Note: the PDK is modified. The flow below ran on ASAP7 with modified .lib files, in which the cells' delays, pin capacitances and power were randomly rescaled. The results are therefore not those of the original ASAP7. The other PDK files (.lef, .gds, wire RC) are unchanged.

File: src/rtl/mul_unit_pkg.sv
// Shared core definitions for the M-extension multiply unit:
// the funct3 operation codes and the multiply pipeline depth.
package mul_unit_pkg;

    typedef enum logic [1:0] {
        OP_MUL    = 2'b00,
        OP_MULH   = 2'b01,
        OP_MULHSU = 2'b10,
        OP_MULHU  = 2'b11
    } mul_op_e;

    localparam int MUL_STAGES = 2;

    localparam int PP_W = 50;

    // rs1 is sign-extended for MULH/MULHSU, rs2 only for MULH.
    function automatic logic src_a_signed(input mul_op_e op);
        return (op == OP_MULH) || (op == OP_MULHSU);
    endfunction

    function automatic logic src_b_signed(input mul_op_e op);
        return (op == OP_MULH);
    endfunction

endpackage

File: src/rtl/mul_unit_if.sv
// Issue and result signals between the E stage and the multiply pipeline.
// The master drives the issued op and kill; the slave (mul_unit) returns stage status.
interface mul_unit_if
    import mul_unit_pkg::*;
#(
    parameter int ROB_IDX_W = 4
);
    logic                 mul_enE;
    mul_op_e              funct3E;
    logic [31:0]          srcAE;
    logic [31:0]          srcBE;
    logic [4:0]           r_WAE;
    logic [ROB_IDX_W-1:0] rob_tagE;
    logic                 kill;

    logic                 mul_en1E;
    logic                 mul_en2E;
    logic [4:0]           r_WA_MU1;
    logic [4:0]           r_WA_MU2;
    logic [ROB_IDX_W-1:0] rob_tag_MU2;
    logic [31:0]          mul_resultMU2;

    modport master (
        output mul_enE, funct3E, srcAE, srcBE, r_WAE, rob_tagE, kill,
        input  mul_en1E, mul_en2E, r_WA_MU1, r_WA_MU2, rob_tag_MU2, mul_resultMU2
    );

    modport slave (
        input  mul_enE, funct3E, srcAE, srcBE, r_WAE, rob_tagE, kill,
        output mul_en1E, mul_en2E, r_WA_MU1, r_WA_MU2, rob_tag_MU2, mul_resultMU2
    );
endinterface

File: src/rtl/mul_pp_gen.sv
// Operand extension to 33 bits and the two partial products of the MU1 stage.
// Split point is b[15:0] (unsigned) and b[32:16] (signed 17-bit).
module mul_pp_gen
    import mul_unit_pkg::*;
(
    input  logic [31:0]     srcA,
    input  logic [31:0]     srcB,
    input  mul_op_e         funct3,
    output logic [PP_W-1:0] P0,
    output logic [PP_W-1:0] P1
);
    logic [32:0]     a;
    logic [32:0]     b;
    logic [PP_W-1:0] a_ext;
    logic [PP_W-1:0] b_lo_ext;
    logic [PP_W-1:0] b_hi_ext;

    // Sign-extend to the full product width so a plain modular multiply
    // yields the correct two's-complement partial product.
    always_comb begin
        a        = {src_a_signed(funct3) & srcA[31], srcA};
        b        = {src_b_signed(funct3) & srcB[31], srcB};
        a_ext    = {{(PP_W-33){a[32]}}, a};
        b_lo_ext = {{(PP_W-16){1'b0}}, b[15:0]};
        b_hi_ext = {{(PP_W-17){b[32]}}, b[32:16]};
        P0       = a_ext * b_lo_ext;
        P1       = a_ext * b_hi_ext;
    end

endmodule

File: src/rtl/mul_unit.sv
// Two-stage RISC-V M-extension multiplier: MU1 registers the partial products,
// MU2 sums them and registers the selected 32-bit half. One op per cycle, no stalls.
module mul_unit
    import mul_unit_pkg::*;
#(
    parameter int ROB_IDX_W = 4
)(
    input logic       clk,
    input logic       rst,
    mul_unit_if.slave bus
);
    logic [MUL_STAGES-1:0] valid;
    logic                  accept;
    logic                  advance;

    mul_op_e               op_mu1;
    logic [4:0]            rd_mu1;
    logic [ROB_IDX_W-1:0]  tag_mu1;
    logic [PP_W-1:0]       p0_mu1;
    logic [PP_W-1:0]       p1_mu1;

    logic [4:0]            rd_mu2;
    logic [ROB_IDX_W-1:0]  tag_mu2;
    logic [31:0]           result_mu2;

    logic [PP_W-1:0]       p0_e;
    logic [PP_W-1:0]       p1_e;
    logic [63:0]           product;
    logic [31:0]           result_d;

    mul_pp_gen u_pp_gen (
        .srcA   (bus.srcAE),
        .srcB   (bus.srcBE),
        .funct3 (bus.funct3E),
        .P0     (p0_e),
        .P1     (p1_e)
    );

    assign accept  = bus.mul_enE & ~bus.kill;
    assign advance = valid[0] & ~bus.kill;

    // NOTE: sequential state uses non-blocking assignments so every register
    // samples the pre-edge values of its neighbours.
    always_ff @(posedge clk or posedge rst) begin
        if (rst) begin
            valid <= '0;
        end else begin
            valid <= {advance, accept};
        end
    end

    // NOTE: data registers are reset too because their values are visible
    // outputs that must read 0 after reset, not only the valid bits.
    always_ff @(posedge clk or posedge rst) begin
        if (rst) begin
            op_mu1  <= OP_MUL;
            rd_mu1  <= '0;
            tag_mu1 <= '0;
            p0_mu1  <= '0;
            p1_mu1  <= '0;
        end else if (accept) begin
            op_mu1  <= bus.funct3E;
            rd_mu1  <= bus.r_WAE;
            tag_mu1 <= bus.rob_tagE;
            p0_mu1  <= p0_e;
            p1_mu1  <= p1_e;
        end
    end

    // Only bits [63:0] of the 66-bit sum P0 + (P1 << 16) are ever selected.
    // NOTE: every always_comb output is assigned on all paths to avoid latches.
    always_comb begin
        product  = 64'({{(66-PP_W){p0_mu1[PP_W-1]}}, p0_mu1} + {p1_mu1, 16'b0});
        result_d = (op_mu1 == OP_MUL) ? product[31:0] : product[63:32];
    end

    always_ff @(posedge clk or posedge rst) begin
        if (rst) begin
            rd_mu2     <= '0;
            tag_mu2    <= '0;
            result_mu2 <= '0;
        end else if (advance) begin
            rd_mu2     <= rd_mu1;
            tag_mu2    <= tag_mu1;
            result_mu2 <= result_d;
        end
    end

    assign bus.mul_en1E      = valid[0];
    assign bus.mul_en2E      = valid[1];
    assign bus.r_WA_MU1      = rd_mu1;
    assign bus.r_WA_MU2      = rd_mu2;
    assign bus.rob_tag_MU2   = tag_mu2;
    assign bus.mul_resultMU2 = result_mu2;

endmodule

File: src/flat_wrapper.sv
// flat-port wrapper written by rule: the top's interface ports become plain ports
module mul_unit_flat import mul_unit_pkg::*;
#(
    parameter int ROB_IDX_W = 4
)
  (clk, rst, bus_mul_enE, bus_funct3E, bus_srcAE, bus_srcBE, bus_r_WAE, bus_rob_tagE, bus_kill, bus_mul_en1E, bus_mul_en2E, bus_r_WA_MU1, bus_r_WA_MU2, bus_rob_tag_MU2, bus_mul_resultMU2);
  mul_unit_if #(.ROB_IDX_W(ROB_IDX_W)) bus_i ();
  input logic clk;
  input logic rst;
  input wire logic [$bits(bus_i.mul_enE)-1:0] bus_mul_enE;
  input wire logic [$bits(bus_i.funct3E)-1:0] bus_funct3E;
  input wire logic [$bits(bus_i.srcAE)-1:0] bus_srcAE;
  input wire logic [$bits(bus_i.srcBE)-1:0] bus_srcBE;
  input wire logic [$bits(bus_i.r_WAE)-1:0] bus_r_WAE;
  input wire logic [$bits(bus_i.rob_tagE)-1:0] bus_rob_tagE;
  input wire logic [$bits(bus_i.kill)-1:0] bus_kill;
  output wire logic [$bits(bus_i.mul_en1E)-1:0] bus_mul_en1E;
  output wire logic [$bits(bus_i.mul_en2E)-1:0] bus_mul_en2E;
  output wire logic [$bits(bus_i.r_WA_MU1)-1:0] bus_r_WA_MU1;
  output wire logic [$bits(bus_i.r_WA_MU2)-1:0] bus_r_WA_MU2;
  output wire logic [$bits(bus_i.rob_tag_MU2)-1:0] bus_rob_tag_MU2;
  output wire logic [$bits(bus_i.mul_resultMU2)-1:0] bus_mul_resultMU2;
  assign bus_i.mul_enE = bus_mul_enE;
  assign bus_i.funct3E = bus_funct3E;
  assign bus_i.srcAE = bus_srcAE;
  assign bus_i.srcBE = bus_srcBE;
  assign bus_i.r_WAE = bus_r_WAE;
  assign bus_i.rob_tagE = bus_rob_tagE;
  assign bus_i.kill = bus_kill;
  assign bus_mul_en1E = bus_i.mul_en1E;
  assign bus_mul_en2E = bus_i.mul_en2E;
  assign bus_r_WA_MU1 = bus_i.r_WA_MU1;
  assign bus_r_WA_MU2 = bus_i.r_WA_MU2;
  assign bus_rob_tag_MU2 = bus_i.rob_tag_MU2;
  assign bus_mul_resultMU2 = bus_i.mul_resultMU2;
  mul_unit #(.ROB_IDX_W(ROB_IDX_W)) u_core (.clk(clk), .rst(rst), .bus(bus_i));
endmodule
File: config.mk
export PLATFORM = asap7
export DESIGN_NAME = mul_unit_flat
export DESIGN_NICKNAME = d
export VERILOG_FILES = /design/src/rtl/mul_unit_pkg.sv /design/src/rtl/mul_unit_if.sv /design/src/rtl/mul_pp_gen.sv /design/src/rtl/mul_unit.sv /design/src/flat_wrapper.sv
export SDC_FILE = /design/constraint.sdc
export NUM_CORES = 2
export LEC_CHECK = 0
export BC_NLDM_LIB_FILES = /design/modified/asap7sc7p5t_AO_RVT_FF_nldm_211120.lib /design/modified/asap7sc7p5t_INVBUF_RVT_FF_nldm_220122.lib /design/modified/asap7sc7p5t_OA_RVT_FF_nldm_211120.lib /design/modified/asap7sc7p5t_SIMPLE_RVT_FF_nldm_211120.lib /design/modified/asap7sc7p5t_SEQ_RVT_FF_nldm_220123.lib
export BUFFER_PORTS_ARGS = -buffer_cell BUFx4_ASAP7_75t_R
export CAP_MARGIN = 10
export CORE_ASPECT_RATIO = 1.5
export CORE_MARGIN = 2
export CORE_UTILIZATION = 30
export CORNER = BC
export DETAILED_ROUTE_END_ITERATION = 7
export PLACE_DENSITY = 0.47
export SLEW_MARGIN = 0
export SYNTH_ARGS = -nofsm -noshare
export SYNTH_HDL_FRONTEND = slang
export SYNTH_HIERARCHICAL = 1
export SYNTH_MINIMUM_KEEP_SIZE = 0
export SYNTH_SLANG_ARGS = --single-unit
export TNS_END_PERCENT = 50
File: constraint.sdc
# times in ps, capacitances in fF
create_clock -name clk -period 475 [get_ports clk]
set_clock_uncertainty 10 [all_clocks]
set_input_delay 23.75 -clock clk [delete_from_list [all_inputs] [get_ports clk]]
set_output_delay 23.75 -clock clk [all_outputs]
set_load 1 [all_outputs]
File: asap7_excerpts/config.mk
# Some lines of asap7/config.mk
# The design's config.mk overrides what is set with ?=.
export DONT_USE_CELLS          = *x1p*_ASAP7* *xp*_ASAP7*
export DONT_USE_CELLS          += SDF* ICG*
export IO_PLACER_H             ?= M4
export IO_PLACER_V             ?= M5
export MIN_ROUTING_LAYER       ?= M2
export MIN_CLK_ROUTING_LAYER   ?= M4
export MAX_ROUTING_LAYER       ?= M7
File: asap7_excerpts/tech.lef
# Some lines of asap7/lef/asap7_tech_1x_201209.lef
LAYER M1
  TYPE ROUTING ;
  DIRECTION VERTICAL ;
  PITCH 0.036 ;
  WIDTH 0.018 ;
END M1
LAYER M2
  TYPE ROUTING ;
  DIRECTION HORIZONTAL ;
  WIDTH 0.018 ;
  PITCH 0.045 0.036 ;
END M2
LAYER M3
  TYPE ROUTING ;
  DIRECTION VERTICAL ;
  PITCH 0.036 ;
  WIDTH 0.018 ;
END M3
LAYER M4
  TYPE ROUTING ;
  DIRECTION HORIZONTAL ;
  PITCH 0.048 ;
  WIDTH 0.024 ;
END M4
LAYER M5
  TYPE ROUTING ;
  DIRECTION VERTICAL ;
  PITCH 0.048 ;
  WIDTH 0.024 ;
END M5
LAYER M6
  TYPE ROUTING ;
  DIRECTION HORIZONTAL ;
  PITCH 0.064 ;
  WIDTH 0.032 ;
END M6
LAYER M7
  TYPE ROUTING ;
  DIRECTION VERTICAL ;
  PITCH 0.064 ;
  WIDTH 0.032 ;
  TYPE ROUTING ;
  DIRECTION VERTICAL ;
END M7
# Some lines of asap7/lef/asap7sc7p5t_28_R_1x_220121a.lef
SITE asap7sc7p5t
  CLASS CORE ;
  SIZE 0.054 BY 0.270 ;
END asap7sc7p5t
File: asap7_excerpts/setRC.tcl
# Some lines of asap7/setRC.tcl
# Resistance in kohm and capacitance in fF, per um of wire. Final timing uses extracted values instead.
set_layer_rc -layer M2 -resistance 4.62311E-02 -capacitance 1.84542E-01
set_layer_rc -layer M3 -resistance 3.63251E-02 -capacitance 1.53955E-01
set_layer_rc -layer M4 -resistance 2.03083E-02 -capacitance 1.89434E-01
set_layer_rc -layer M5 -resistance 1.93005E-02 -capacitance 1.71593E-01
set_layer_rc -layer M6 -resistance 1.18619E-02 -capacitance 1.76146E-01
set_layer_rc -layer M7 -resistance 1.25311E-02 -capacitance 1.47030E-01
set_wire_rc -signal -resistance 3.23151E-02 -capacitance 1.73323E-01
set_wire_rc -clock -resistance 5.13971E-02 -capacitance 1.44549E-01
File: asap7_excerpts/modified/cells.lib
/* modified .lib: these are not the original PDK's values */
/* An excerpt, not the whole library; the values are the modified ones that the flow read. It holds,
   for a selection of cell families, the type with the most total area after synthesis. Some cells
   of the worst setup path after layout are included. Some of that path's arcs have their delay
   table, with only the index points near the path's slews and loads. Of an arc's conditions, only
   those that set its delay on the path are kept. Further tables are examples, with their first few
   index points only. All files have the units and conditions of the first. Everything else is left
   out. */
/* /design/modified/asap7sc7p5t_AO_RVT_FF_nldm_211120.lib (modified) */
library (asap7sc7p5t_AO_RVT_FF_nldm_211120) {
  delay_model : table_lookup;
  capacitive_load_unit (1,ff);
  leakage_power_unit : "1pW";
  time_unit : "1ps";
  voltage_unit : "1V";
  nom_voltage : 0.77;
  lu_table_template (delay_template_7x7_x1) {
    variable_1 : input_net_transition;
    variable_2 : total_output_net_capacitance;
  }
  cell (AO21x1_ASAP7_75t_R) {
    area : 0.08748;
    leakage_power () {
      value : 123.843;
    }
    pin (Y) {
      direction : output;
      function : "(A1 * A2) + (B)";
      timing () {
        related_pin : "B";
        timing_sense : positive_unate;
        timing_type : combinational;
        when : "(!A1 * A2)";
        cell_fall (delay_template_7x7_x1) {
          index_1 ("5, 10, 20");
          index_2 ("0.72, 1.44");
          values ( \
            "8.54196, 9.78627", \
            "9.1774, 10.4227", \
            "10.3679, 11.6255" \
          );
        }
      }
    }
    pin (A1) {
      direction : input;
      capacitance : 0.582808;
    }
    pin (A2) {
      direction : input;
      capacitance : 0.596123;
    }
    pin (B) {
      direction : input;
      capacitance : 0.596395;
    }
  }
}
/* /design/modified/asap7sc7p5t_INVBUF_RVT_FF_nldm_220122.lib (modified) */
library (asap7sc7p5t_INVBUF_RVT_FF_nldm_211120) {
  lu_table_template (delay_template_7x7_x1) {
    variable_1 : input_net_transition;
    variable_2 : total_output_net_capacitance;
  }
  power_lut_template (power_template_7x7_x1) {
    variable_1 : input_transition_time;
    variable_2 : total_output_net_capacitance;
  }
  cell (BUFx2_ASAP7_75t_R) {
    area : 0.0729;
    leakage_power () {
      value : 145.254;
    }
    pin (Y) {
      direction : output;
      function : "A";
    }
    pin (A) {
      direction : input;
      capacitance : 0.41547;
    }
  }
  cell (BUFx3_ASAP7_75t_R) {
    area : 0.08748;
    pin (Y) {
      direction : output;
      function : "A";
      timing () {
        related_pin : "A";
        timing_sense : positive_unate;
        timing_type : combinational;
        cell_fall (delay_template_7x7_x1) {
          index_1 ("10, 20, 40, 80");
          index_2 ("2.88, 5.76, 11.52");
          values ( \
            "13.8607, 16.2994, 20.619", \
            "16.6332, 19.0764, 23.4076", \
            "20.8742, 23.4257, 27.8421", \
            "26.8187, 29.5155, 34.0355" \
          );
        }
      }
    }
    pin (A) {
      direction : input;
      capacitance : 0.499329;
    }
  }
  cell (INVx1_ASAP7_75t_R) {
    area : 0.04374;
    leakage_power () {
      value : 68.1679;
    }
    pin (Y) {
      direction : output;
      function : "!A";
      timing () {
        related_pin : "A";
        timing_sense : negative_unate;
        timing_type : combinational;
        cell_rise (delay_template_7x7_x1) {
          index_1 ("5, 10, 20, 40");
          index_2 ("1.44, 2.88, 5.76");
          values ( \
            "5.68443, 8.75088, 14.799", \
            "7.01793, 10.0706, 16.1502", \
            "9.24368, 12.8594, 18.9423", \
            "12.309, 17.1526, 24.4869" \
          );
        }
      }
      internal_power () {
        related_pin : "A";
        rise_power (power_template_7x7_x1) {
          index_1 ("5, 10");
          index_2 ("0.72, 1.44");
          values ( \
            "0.146747, 0.151136", \
            "0.141292, 0.143934" \
          );
        }
      }
    }
    pin (A) {
      direction : input;
      capacitance : 0.499113;
    }
  }
}
/* /design/modified/asap7sc7p5t_OA_RVT_FF_nldm_211120.lib (modified) */
library (asap7sc7p5t_OA_RVT_FF_nldm_211120) {
  lu_table_template (delay_template_7x7_x1) {
    variable_1 : input_net_transition;
    variable_2 : total_output_net_capacitance;
  }
  cell (OA21x2_ASAP7_75t_R) {
    area : 0.10206;
    leakage_power () {
      value : 330.316;
    }
    pin (Y) {
      direction : output;
      function : "(A1 * B) + (A2 * B)";
      timing () {
        related_pin : "A1";
        timing_sense : positive_unate;
        timing_type : combinational;
        cell_fall (delay_template_7x7_x1) {
          index_1 ("5, 10");
          index_2 ("1.44, 2.88");
          values ( \
            "14.9501, 17.1375", \
            "15.8889, 18.0718" \
          );
        }
      }
    }
    pin (A1) {
      direction : input;
      capacitance : 0.482318;
    }
    pin (A2) {
      direction : input;
      capacitance : 0.505822;
    }
    pin (B) {
      direction : input;
      capacitance : 0.49633;
    }
  }
}
/* /design/modified/asap7sc7p5t_SIMPLE_RVT_FF_nldm_211120.lib (modified) */
library (asap7sc7p5t_SIMPLE_RVT_FF_nldm_250407) {
  lu_table_template (delay_template_7x7) {
    variable_1 : input_net_transition;
    variable_2 : total_output_net_capacitance;
  }
  power_lut_template (power_template_7x7) {
    variable_1 : input_transition_time;
    variable_2 : total_output_net_capacitance;
  }
  cell (AND2x2_ASAP7_75t_R) {
    area : 0.08748;
    cell_leakage_power : 181.865;
    leakage_power () {
      value : 181.865;
    }
    pin (Y) {
      direction : output;
      function : "(A * B)";
      timing () {
        related_pin : "B";
        timing_sense : positive_unate;
        timing_type : combinational;
        cell_rise (delay_template_7x7) {
          index_1 ("10, 20");
          index_2 ("1.44, 2.88, 5.76");
          values ( \
            "15.5272, 17.9527, 22.1542", \
            "18.1138, 20.538, 24.7594" \
          );
        }
      }
      internal_power () {
        related_pin : "B";
        rise_power (power_template_7x7) {
          index_1 ("5, 10, 20");
          index_2 ("1.44, 2.88");
          values ( \
            "0.640996, 0.662401", \
            "0.631304, 0.650014", \
            "0.619106, 0.630679" \
          );
        }
      }
    }
    pin (A) {
      direction : input;
      capacitance : 0.492008;
    }
    pin (B) {
      direction : input;
      capacitance : 0.502;
    }
  }
  cell (FAx1_ASAP7_75t_R) {
    area : 0.20412;
    cell_leakage_power : 334.489;
    leakage_power () {
      value : 334.489;
    }
    pin (CON) {
      direction : output;
      function : "(!A * !B) + (!A * !CI) + (!B * !CI)";
      internal_power () {
        related_pin : "CI";
        rise_power (power_template_7x7) {
          index_1 ("5, 10, 20");
          index_2 ("0.72, 1.44");
          values ( \
            "0.445399, 0.448466", \
            "0.438844, 0.443655", \
            "0.428531, 0.435547" \
          );
        }
      }
    }
    pin (SN) {
      direction : output;
      function : "(A * B * !CI) + (A * !B * CI) + (!A * B * CI) + (!A * !B * !CI)";
      timing () {
        related_pin : "B";
        timing_sense : non_unate;
        timing_type : combinational;
        cell_fall (delay_template_7x7) {
          index_1 ("5, 10, 20, 40");
          index_2 ("0.72, 1.44, 2.88, 5.76, 11.52");
          values ( \
            "14.8566, 20.0684, 30.251, 50.3114, 90.2196", \
            "15.6122, 20.8507, 31.0738, 51.1719, 91.1105", \
            "17.2668, 22.5299, 32.783, 52.9126, 92.9294", \
            "20.4376, 25.9361, 36.3323, 56.5148, 96.5546" \
          );
        }
      }
    }
    pin (A) {
      direction : input;
      capacitance : 1.83895;
    }
    pin (B) {
      direction : input;
      capacitance : 2.01778;
    }
    pin (CI) {
      direction : input;
      capacitance : 1.48616;
    }
  }
  cell (NAND2x1_ASAP7_75t_R) {
    area : 0.08748;
    cell_leakage_power : 121.948;
    leakage_power () {
      value : 121.948;
    }
    pin (Y) {
      direction : output;
      function : "(!A) + (!B)";
      timing () {
        related_pin : "A";
        timing_sense : negative_unate;
        timing_type : combinational;
        cell_rise (delay_template_7x7) {
          index_1 ("5, 10");
          index_2 ("0.72, 1.44, 2.88");
          values ( \
            "7.057, 8.87905, 12.4209", \
            "8.54852, 10.3815, 13.9474" \
          );
        }
      }
    }
    pin (A) {
      direction : input;
      capacitance : 1.18688;
    }
    pin (B) {
      direction : input;
      capacitance : 1.1886;
    }
  }
  cell (NOR2x1_ASAP7_75t_R) {
    area : 0.08748;
    cell_leakage_power : 108.719;
    leakage_power () {
      value : 108.719;
    }
    pin (Y) {
      direction : output;
      function : "(!A * !B)";
      timing () {
        related_pin : "A";
        timing_sense : negative_unate;
        timing_type : combinational;
        cell_rise (delay_template_7x7) {
          index_1 ("5, 10, 20");
          index_2 ("0.72, 1.44, 2.88");
          values ( \
            "4.46188, 5.70414, 8.13384", \
            "5.26333, 6.54524, 8.9871", \
            "6.29585, 7.82425, 10.5375" \
          );
        }
      }
    }
    pin (A) {
      direction : input;
      capacitance : 1.18749;
    }
    pin (B) {
      direction : input;
      capacitance : 1.20357;
    }
  }
  cell (OR2x2_ASAP7_75t_R) {
    area : 0.08748;
    cell_leakage_power : 150.587;
    leakage_power () {
      value : 150.587;
    }
    pin (Y) {
      direction : output;
      function : "(A) + (B)";
      timing () {
        related_pin : "A";
        timing_sense : positive_unate;
        timing_type : combinational;
        cell_rise (delay_template_7x7) {
          index_1 ("5, 10");
          index_2 ("1.44, 2.88");
          values ( \
            "8.42738, 9.81701", \
            "9.3482, 10.7342" \
          );
        }
      }
    }
    pin (A) {
      direction : input;
      capacitance : 0.533931;
    }
    pin (B) {
      direction : input;
      capacitance : 0.531999;
    }
  }
  cell (TIEHIx1_ASAP7_75t_R) {
    area : 0.04374;
    cell_leakage_power : 1.92861;
    leakage_power () {
      value : 1.92861;
    }
    pin (H) {
      direction : output;
      function : "1";
    }
  }
  cell (XNOR2x2_ASAP7_75t_R) {
    area : 0.16038;
    cell_leakage_power : 359.67;
    leakage_power () {
      value : 359.67;
    }
    pin (Y) {
      direction : output;
      function : "(A * B) + (!A * !B)";
      timing () {
        related_pin : "B";
        timing_sense : non_unate;
        timing_type : combinational;
        cell_rise (delay_template_7x7) {
          index_1 ("5, 10");
          index_2 ("1.44, 2.88, 5.76");
          values ( \
            "16.4271, 18.2683, 21.5586", \
            "17.6159, 19.4514, 22.7456" \
          );
        }
      }
    }
    pin (A) {
      direction : input;
      capacitance : 0.963194;
    }
    pin (B) {
      direction : input;
      capacitance : 0.902763;
    }
  }
}
/* /design/modified/asap7sc7p5t_SEQ_RVT_FF_nldm_220123.lib (modified) */
library (asap7sc7p5t_SEQ_RVT_FF_nldm_220123) {
  lu_table_template (delay_template_7x7) {
    variable_1 : input_net_transition;
    variable_2 : total_output_net_capacitance;
  }
  cell (DFFASRHQNx1_ASAP7_75t_R) {
    area : 0.37908;
    leakage_power () {
      value : 287.913;
    }
    pin (QN) {
      direction : output;
      function : "IQN";
      timing () {
        related_pin : "CLK";
        timing_sense : non_unate;
        timing_type : rising_edge;
        cell_rise (delay_template_7x7) {
          index_1 ("5, 10, 20");
          index_2 ("0.72, 1.44, 2.88");
          values ( \
            "32.8801, 36.0235, 41.2118", \
            "34.2285, 37.3809, 42.5717", \
            "36.6385, 39.7912, 44.9816" \
          );
        }
      }
    }
    pin (CLK) {
      direction : input;
      capacitance : 0.417616;
    }
    pin (D) {
      direction : input;
      capacitance : 0.517446;
    }
    pin (RESETN) {
      direction : input;
      capacitance : 0.666414;
    }
    pin (SETN) {
      direction : input;
      capacitance : 0.966502;
    }
    ff (IQN,IQNN) {
      clear : "!SETN";
      clocked_on : "CLK";
      next_state : "!D";
      preset : "!RESETN";
    }
  }
}
(results with the modified .lib)
== Word-level counts from Yosys, hierarchy flattened ==
Cells that the tools add are included.
Cells by class
  reduce and logical (&&, ||, !) cells: 2
  add/subtract/negate cells: 1
  multiply operators: 2
  mux-type cells: 1
  equality and inequality tests: 2
  bitwise gates (word level): 5
Operator list (number)
  $add A64 B64 Y64: 1
  $mul A33 B17 Y50: 1
  $mul A33 B17 Y48: 1
  $mux W32: 1
  $and A1 B1 Y1: 4
  $eq A2 B1 Y1 const B: 1
  $eq A2 B2 Y1 const B: 1
  $logic_not A2 Y1: 1
  $logic_or A1 B1 Y1: 1
  $not A1 Y1: 1
Word-level totals
  logic and storage cells: 22
  flip-flop bits (word level): 152
  output and inout bits: 48

== Longest topological paths before layout ==
  depth after elaboration: 4
  depth in mapped cells: 28

== By module ==
Netlist, hierarchy kept.
By module, submodules not included
  mul_pp_gen: area each 551.955 µm², cells an instance 5445, times used 1
  mul_unit: area each 157.872 µm², cells an instance 1122, times used 1

== Worst setup path before layout ==
OpenSTA, ideal clock, no wires.
  kind: input to register
  start point: input bus_srcAE[1]
  end point: register u_core.p1_mu1[47]
  stages: 26
  setup time: 13.0 ps
  path buffers: 5
  arrival: 461.1 ps
  setup slack: -9.0 ps
  cell sequence: BUFx2 -> BUFx2 -> BUFx2 -> BUFx2 -> AND2x2 -> FAx1 -> INVx1 -> FAx1 -> OR2x2 -> NOR2x1 -> FAx1 -> XOR2x2 -> FAx1 -> BUFx2 -> INVx1 -> NOR2x1 -> OA31x2 -> AO211x2 -> OA211x2 -> OA21x2 -> OA31x2 -> OA211x2 -> OR2x2 -> AND5x1 -> OR3x1 -> OA21x2
On the way
  longest elaborated chain between the ends: 1
RTL lines
  from (decl): line flat_wrapper.sv:12  | input wire logic [$bits(bus_i.srcAE)-1:0] bus_srcAE;
  $mul A33 B17 Y48: line mul_pp_gen.sv:27  | P1 = a_ext * b_hi_ext;
  net u_core.p1_e[47]: line mul_unit.sv:27  | logic [PP_W-1:0] p1_e;
  to (signal assigned): line mul_unit.sv:66  | p1_mu1 <= p1_e;
  to (decl): line mul_unit.sv:20  | logic [PP_W-1:0] p1_mu1;
The timed path passes the listed nets, and every way through them passes these cells.
A chain may end at the register's enable or synchronous reset.

== Worst setup path in the final report ==
  start point: input bus_funct3E[1]
  end point: register u_core.p1_mu1[40]
On the way
  longest elaborated chain between the ends: 4
  elaborated cells between the ends (all ways): 6
  classes of those cells: 1 x mul; 2 x eq/ne; 2 x bitwise; 1 x reduce/logical
RTL lines
  from (decl): line flat_wrapper.sv:11  | input wire logic [$bits(bus_i.funct3E)-1:0] bus_funct3E;
  $eq A2 B1 Y1 or $eq A2 B2 Y1 (tied branches): line mul_unit_pkg.sv:18, mul_unit_pkg.sv:22
  $logic_or A1 B1 Y1: line mul_unit_pkg.sv:18  | return (op == OP_MULH) || (op == OP_MULHSU);
  $and A1 B1 Y1: line mul_pp_gen.sv:21  | a = {src_a_signed(funct3) & srcA[31], srcA};
  $mul A33 B17 Y48 *: line mul_pp_gen.sv:27
  net u_core.p1_e[40]: line mul_unit.sv:27
Mark *: on every way through the listed nets, which the timed path passes. The rest lies on a longest branch.

== Cells and area after synthesis, for the excerpt's cell types ==
Instances and area
  FAx1: number 939, area of all instances 191.669 µm²
  AND2x2: number 979, area of all instances 85.643 µm²
  INVx1: number 1790, area of all instances 78.295 µm²
  DFFASRHQNx1: number 152, area of all instances 57.620 µm²
  XNOR2x2: number 330, area of all instances 52.925 µm²
  NAND2x1: number 395, area of all instances 34.555 µm²
  BUFx2: number 377, area of all instances 27.483 µm²
  OA21x2: number 258, area of all instances 26.331 µm²
  AO21x1: number 184, area of all instances 16.096 µm²
  OR2x2: number 121, area of all instances 10.585 µm²
  NOR2x1: number 78, area of all instances 6.823 µm²
  BUFx3: number 23, area of all instances 2.012 µm²
  TIEHIx1: number 1, area of all instances 0.044 µm²
  other types (42): number 940, area of all instances 119.746 µm²
  total: number 6567, area of all instances 709.827 µm²

== Slew, load and delay along the final worst setup path ==
Extracted parasitics: loads include the wires, and delays are computed at the effective capacitance, not at the whole load.
Start of the path
  kind: input to register
  input arrival: 23.8 ps
Arcs
  BUFx2: arc A to Y, edges fall to fall, wire delay to the input 0.1 ps, slew at the input 0.5 ps, fanout 1, load 2.42 fF, cell delay 11.8 ps
  BUFx4: arc A to Y, edges fall to fall, wire delay to the input 0.7 ps, slew at the input 9.0 ps, fanout 2, load 1.16 fF, cell delay 16.7 ps
  INVx1: arc A to Y, edges fall to rise, wire delay to the input 0.1 ps, slew at the input 6.4 ps, fanout 3, load 2.42 fF, cell delay 8.0 ps
  AND3x1: arc A to Y, edges rise to rise, wire delay to the input 0.4 ps, slew at the input 13.4 ps, fanout 2, load 1.83 fF, cell delay 21.2 ps
  INVx1: arc A to Y, edges rise to fall, wire delay to the input 0.2 ps, slew at the input 15.3 ps, fanout 6, load 5.97 fF, cell delay 15.6 ps
  BUFx3: arc A to Y, edges fall to fall, wire delay to the input 1.5 ps, slew at the input 27.3 ps, fanout 6, load 3.64 fF, cell delay 18.7 ps
  OA211x2: arc A2 to Y, edges fall to fall, wire delay to the input 0.4 ps, slew at the input 9.4 ps, fanout 1, load 0.79 fF, cell delay 19.5 ps
  AO21x1: arc B to Y, edges fall to fall, wire delay to the input 0.1 ps, slew at the input 8.8 ps, fanout 1, load 0.93 fF, cell delay 9.4 ps
  XNOR2x2: arc B to Y, edges fall to rise, wire delay to the input 0.1 ps, slew at the input 4.7 ps, fanout 1, load 2.08 fF, cell delay 17.1 ps
  FAx1: arc B to SN, edges rise to fall, wire delay to the input 0.1 ps, slew at the input 8.8 ps, fanout 1, load 0.74 fF, cell delay 15.5 ps
  INVx1: arc A to Y, edges fall to rise, wire delay to the input 0.1 ps, slew at the input 11.4 ps, fanout 1, load 2.05 fF, cell delay 8.6 ps
  FAx1: arc B to SN, edges rise to fall, wire delay to the input 0.1 ps, slew at the input 12.2 ps, fanout 1, load 0.56 fF, cell delay 14.8 ps
  (+5 left out)
  FAx1: arc B to SN, edges rise to fall, wire delay to the input 0.1 ps, slew at the input 12.5 ps, fanout 3, load 2.98 fF, cell delay 31.6 ps
  XOR2x2: arc B to Y, edges fall to rise, wire delay to the input 0.3 ps, slew at the input 35.6 ps, fanout 3, load 3.20 fF, cell delay 28.1 ps
  AND2x2: arc B to Y, edges rise to rise, wire delay to the input 0.2 ps, slew at the input 12.0 ps, fanout 6, load 5.18 fF, cell delay 21.3 ps
  INVx1: arc A to Y, edges rise to fall, wire delay to the input 1.1 ps, slew at the input 20.1 ps, fanout 2, load 2.63 fF, cell delay 10.9 ps
  OAI21x1: arc A1 to Y, edges fall to rise, wire delay to the input 0.1 ps, slew at the input 14.1 ps, fanout 2, load 1.78 fF, cell delay 11.5 ps
  OAI21x1: arc A1 to Y, edges rise to fall, wire delay to the input 0.3 ps, slew at the input 15.3 ps, fanout 1, load 0.67 fF, cell delay 6.1 ps
  OA31x2: arc B1 to Y, edges fall to fall, wire delay to the input 0.1 ps, slew at the input 7.2 ps, fanout 2, load 1.60 fF, cell delay 17.5 ps
  AO221x1: arc B1 to Y, edges fall to fall, wire delay to the input 0.3 ps, slew at the input 9.0 ps, fanout 2, load 1.41 fF, cell delay 12.7 ps
  OA21x2: arc A1 to Y, edges fall to fall, wire delay to the input 0.2 ps, slew at the input 7.0 ps, fanout 2, load 1.21 fF, cell delay 15.0 ps
  OA21x2: arc A2 to Y, edges fall to fall, wire delay to the input 0.1 ps, slew at the input 6.5 ps, fanout 1, load 1.02 fF, cell delay 14.6 ps
  XNOR2x2: arc B to Y, edges fall to rise, wire delay to the input 0.1 ps, slew at the input 6.2 ps, fanout 1, load 0.57 fF, cell delay 15.6 ps
  OA21x2: arc A1 to Y, edges rise to rise, wire delay to the input 0.0 ps, slew at the input 5.1 ps, fanout 1, load 0.55 fF, cell delay 12.5 ps
End of the path
  arrival: 466.1 ps
  data required time: 496.5 ps
  setup slack: 30.4 ps

(results with the modified .lib)
==> key figures <==
Worst setup path
  – Signal arrival time at the worst endpoint: 466 ps
  – Worst path required time: 497 ps
  – Worst reg2reg endpoint: u_core/bus.mul_resultMU2[30]
  – Reg-to-Reg Start: u_core/p0_mu1[49]
  – Cell family with most CP delay: compound AO/OA/AOI/OAI gates
  – Number of buffer and inverter stages on the critical path: 10
  – Number of cells traversed by the worst register-to-register path: 9
  – Register-to-register path setup slack: 172 ps
  – Cell seen most often among critical-path stages: INVx1_ASAP7_75t_R
  – Cell depth of the worst setup path: 29
  – Maximum cell stage delay along the critical path: 32 ps
  – Critical Path End Type: flop
  – Critical path's slowest cell: FAx1_ASAP7_75t_R
  – Critical path class: primary input to flop
  – CP max FO: 6
  – Startpoint type of the worst setup path: primary input

Floorplanning
  – # rows: 219
  – Effective utilization at floorplan: 30.2%
  – Area of the core region: between 0.002 and 0.0025 mm^2
  – Area of the die: ~0.0028 mm^2
  – Number of ports placed on the die boundary: 127
  – Die Wd: 43.6 um
  – Overall die height: 63.4 um

Clock tree
  – Num CTS Buffers: 17
  – TritonCTS clock tree: done
  – Post-CTS Setup Bufs: 0
  – Clock root buffer master: BUFx16f_ASAP7_75t_R
  – CTS clk-pin slew, worst paths: 9 ps
  – Clock network latency to the later pin of the worst-skew pair: 50 ps
  – H-tree lvl count: 4
  – Count of cells resized by post-cts repair: 0
  – Count of hold buffers inserted by post-cts repair: 33
  – Sinks on Clock Net: roughly 150
  – Deepest clock path buffer count: 2

Detailed routing
  – Avg Vias per Cell: 6.71
  – Number of routed nets with antenna violations: 0
  – Detailed Route Iter0 Violations: approximately 1100
  – Number of vias in the routed layout: just under 50000
  – Per-cell routed wire length: 2.64 um
  – Final wirelength: about 19 mm
  – Iteration count of the initial detailed-routing pass: 5
  – Residual DRC count: 0

Timing
  – Setup repair after global routing missed its margin: false
  – Fmax achieved: between 2000 and 2500 MHz
  – Final Hold Vio Count: 0
  – Relative slew slack: 42.4%
  – Min Tclk post-route: 445 ps
  – Pins over their slew limit: 0
  – Actual slew at the worst max-slew pin: ~180 ps
  – Final worst setup slack: 30.4 ps
  – Final cycle utilization of the critical path: 93.6%
  – Setup violators final: 0

Status
  – Status: finished clean

Cells and area
  – Fraction of final layout cells with drive strength greater than 1: between 30% and 40%
  – Number of diodes: 0
  – Area Overhead vs Synth: 6.71%
  – Fin nets: 7772

Global routing
  – Global routing usage summed across all routing layers: 8.42%
  – Via count of the first global-routing pass: 48300
  – Gr ovfl total: 0
  – Maximum number of pins on one net before global-route repair: 58
  – Wire length of the first global-routing pass: 28.9 mm

Synthesis
  – Number of warnings issued by yosys: 34
  – Average instance area after synthesis: ~0.11 um^2
  – Synth Cell Area: 705 um^2
  – Number of standard cells after synthesis: 6527

Worst hold path
  – Hold path startpoint: bus_rob_tagE[2]
  – Hold Path Sink: u_core/tag_mu1[2]
  – Hold Path Cell Cnt: 4
  – Worst min path class: primary input to flop

Placement
  – Post-DP HPWL: 16.8 mm
  – Port Buffers: 126
  – Post-Place Worst Slack: 0.701 ps
  – Final weighted congestion in routability-driven placement: 0.592

Run
  – Maximum Capacitance Violations: 0
==> cell usage in the layout, fill, tap and decap left out, types with 152 or more instances in the layout <==
master                   count
XNOR2x2_ASAP7_75t_R        320
TIEHIx1_ASAP7_75t_R        152
OA21x2_ASAP7_75t_R         258
XOR2x2_ASAP7_75t_R         182
MAJx2_ASAP7_75t_R          163
AO21x1_ASAP7_75t_R         181
FAx1_ASAP7_75t_R           937
BUFx3_ASAP7_75t_R          256
NAND2x1_ASAP7_75t_R        392
AND2x2_ASAP7_75t_R         978
DFFASRHQNx1_ASAP7_75t_R    152
INVx1_ASAP7_75t_R         1784
==> per-layer routing <==
metal / up-vias / part of all wire, % / wire length, um / global-route usage [%]
M7: - / 0 / 0 / 0
M6: 0 / 0 / 0 / 0
M5: 0 / 2.8 / 539 / 1.70
M4: 184 / 4.9 / 942 / 0.999
M3: 1868 / 56 / 10800 / 19.7
M2: 29700 / 36 / 6970 / 17.9
M1: 17300 / - / - / -
==> sequential cells by signal, summed over array words and instances (netlist names) <==
| name | flops |
|---|---|
| u_core/bus.rob_tag_MU2 | 4 |
| u_core/bus.mul_resultMU2 | 32 |
| u_core/p0_mu1 | 50 |
| u_core/op_mu1 | 2 |
| u_core/bus.r_WA_MU1 | 5 |
| u_core/valid | 2 |
| u_core/tag_mu1 | 4 |
| u_core/bus.r_WA_MU2 | 5 |
| u_core/p1_mu1 | 48 |
==> metrics by stage <==
step,utilization (%),TNS [ps],hold WS [ps],instances,area [um^2]
floorplan,-,0,17.7,6678,712
global placement,31.7,-0.390,20.9,7252,740
CTS,32.2,0,0.704,7316,753
global route,32.2,0,3.88,7316,753
detailed placement,31.7,0,21.0,7252,740
finish,32.2,0,9.25,7316,753
==> how the worst max path moves through the flow <==
stage / end / start
after detailed placement: u_core/p1_mu1[40] / bus_funct3E[1]
final: u_core/p1_mu1[40] / bus_funct3E[1]
after global placement: u_core/p1_mu1[40] / bus_funct3E[1]
after floorplan: u_core/p0_mu1[36] / bus_srcAE[4]
after global routing: u_core/p1_mu1[40] / bus_funct3E[1]
after CTS: u_core/p1_mu1[40] / bus_funct3E[1]
==> final cells by class <==
| type | count | area, um^2 |
|---|---|---|
| well taps | 548 | 16.0 |
| multi-input cells | 4171 | 538 |
| inverters | 1787 | 78.2 |
| fillers | 11800 | 1580 |
| flip-flops and latches | 152 | 57.6 |
| clock inverters | 10 | 1.91 |
| tie cells | 152 | 6.65 |
| repair buffers | 475 | 46.4 |
| clock buffers | 21 | 7.99 |
==> tightest hold or removal path: cells and delay by family <==
kind                   cells  cell delay (ps)
buffers and inverters      3               35
AOI/OAI and AO/OA          1               13
Power is left out: the tool's default activity adds up to more than one toggle a clock period on the data nets, which glitch-free logic cannot reach.
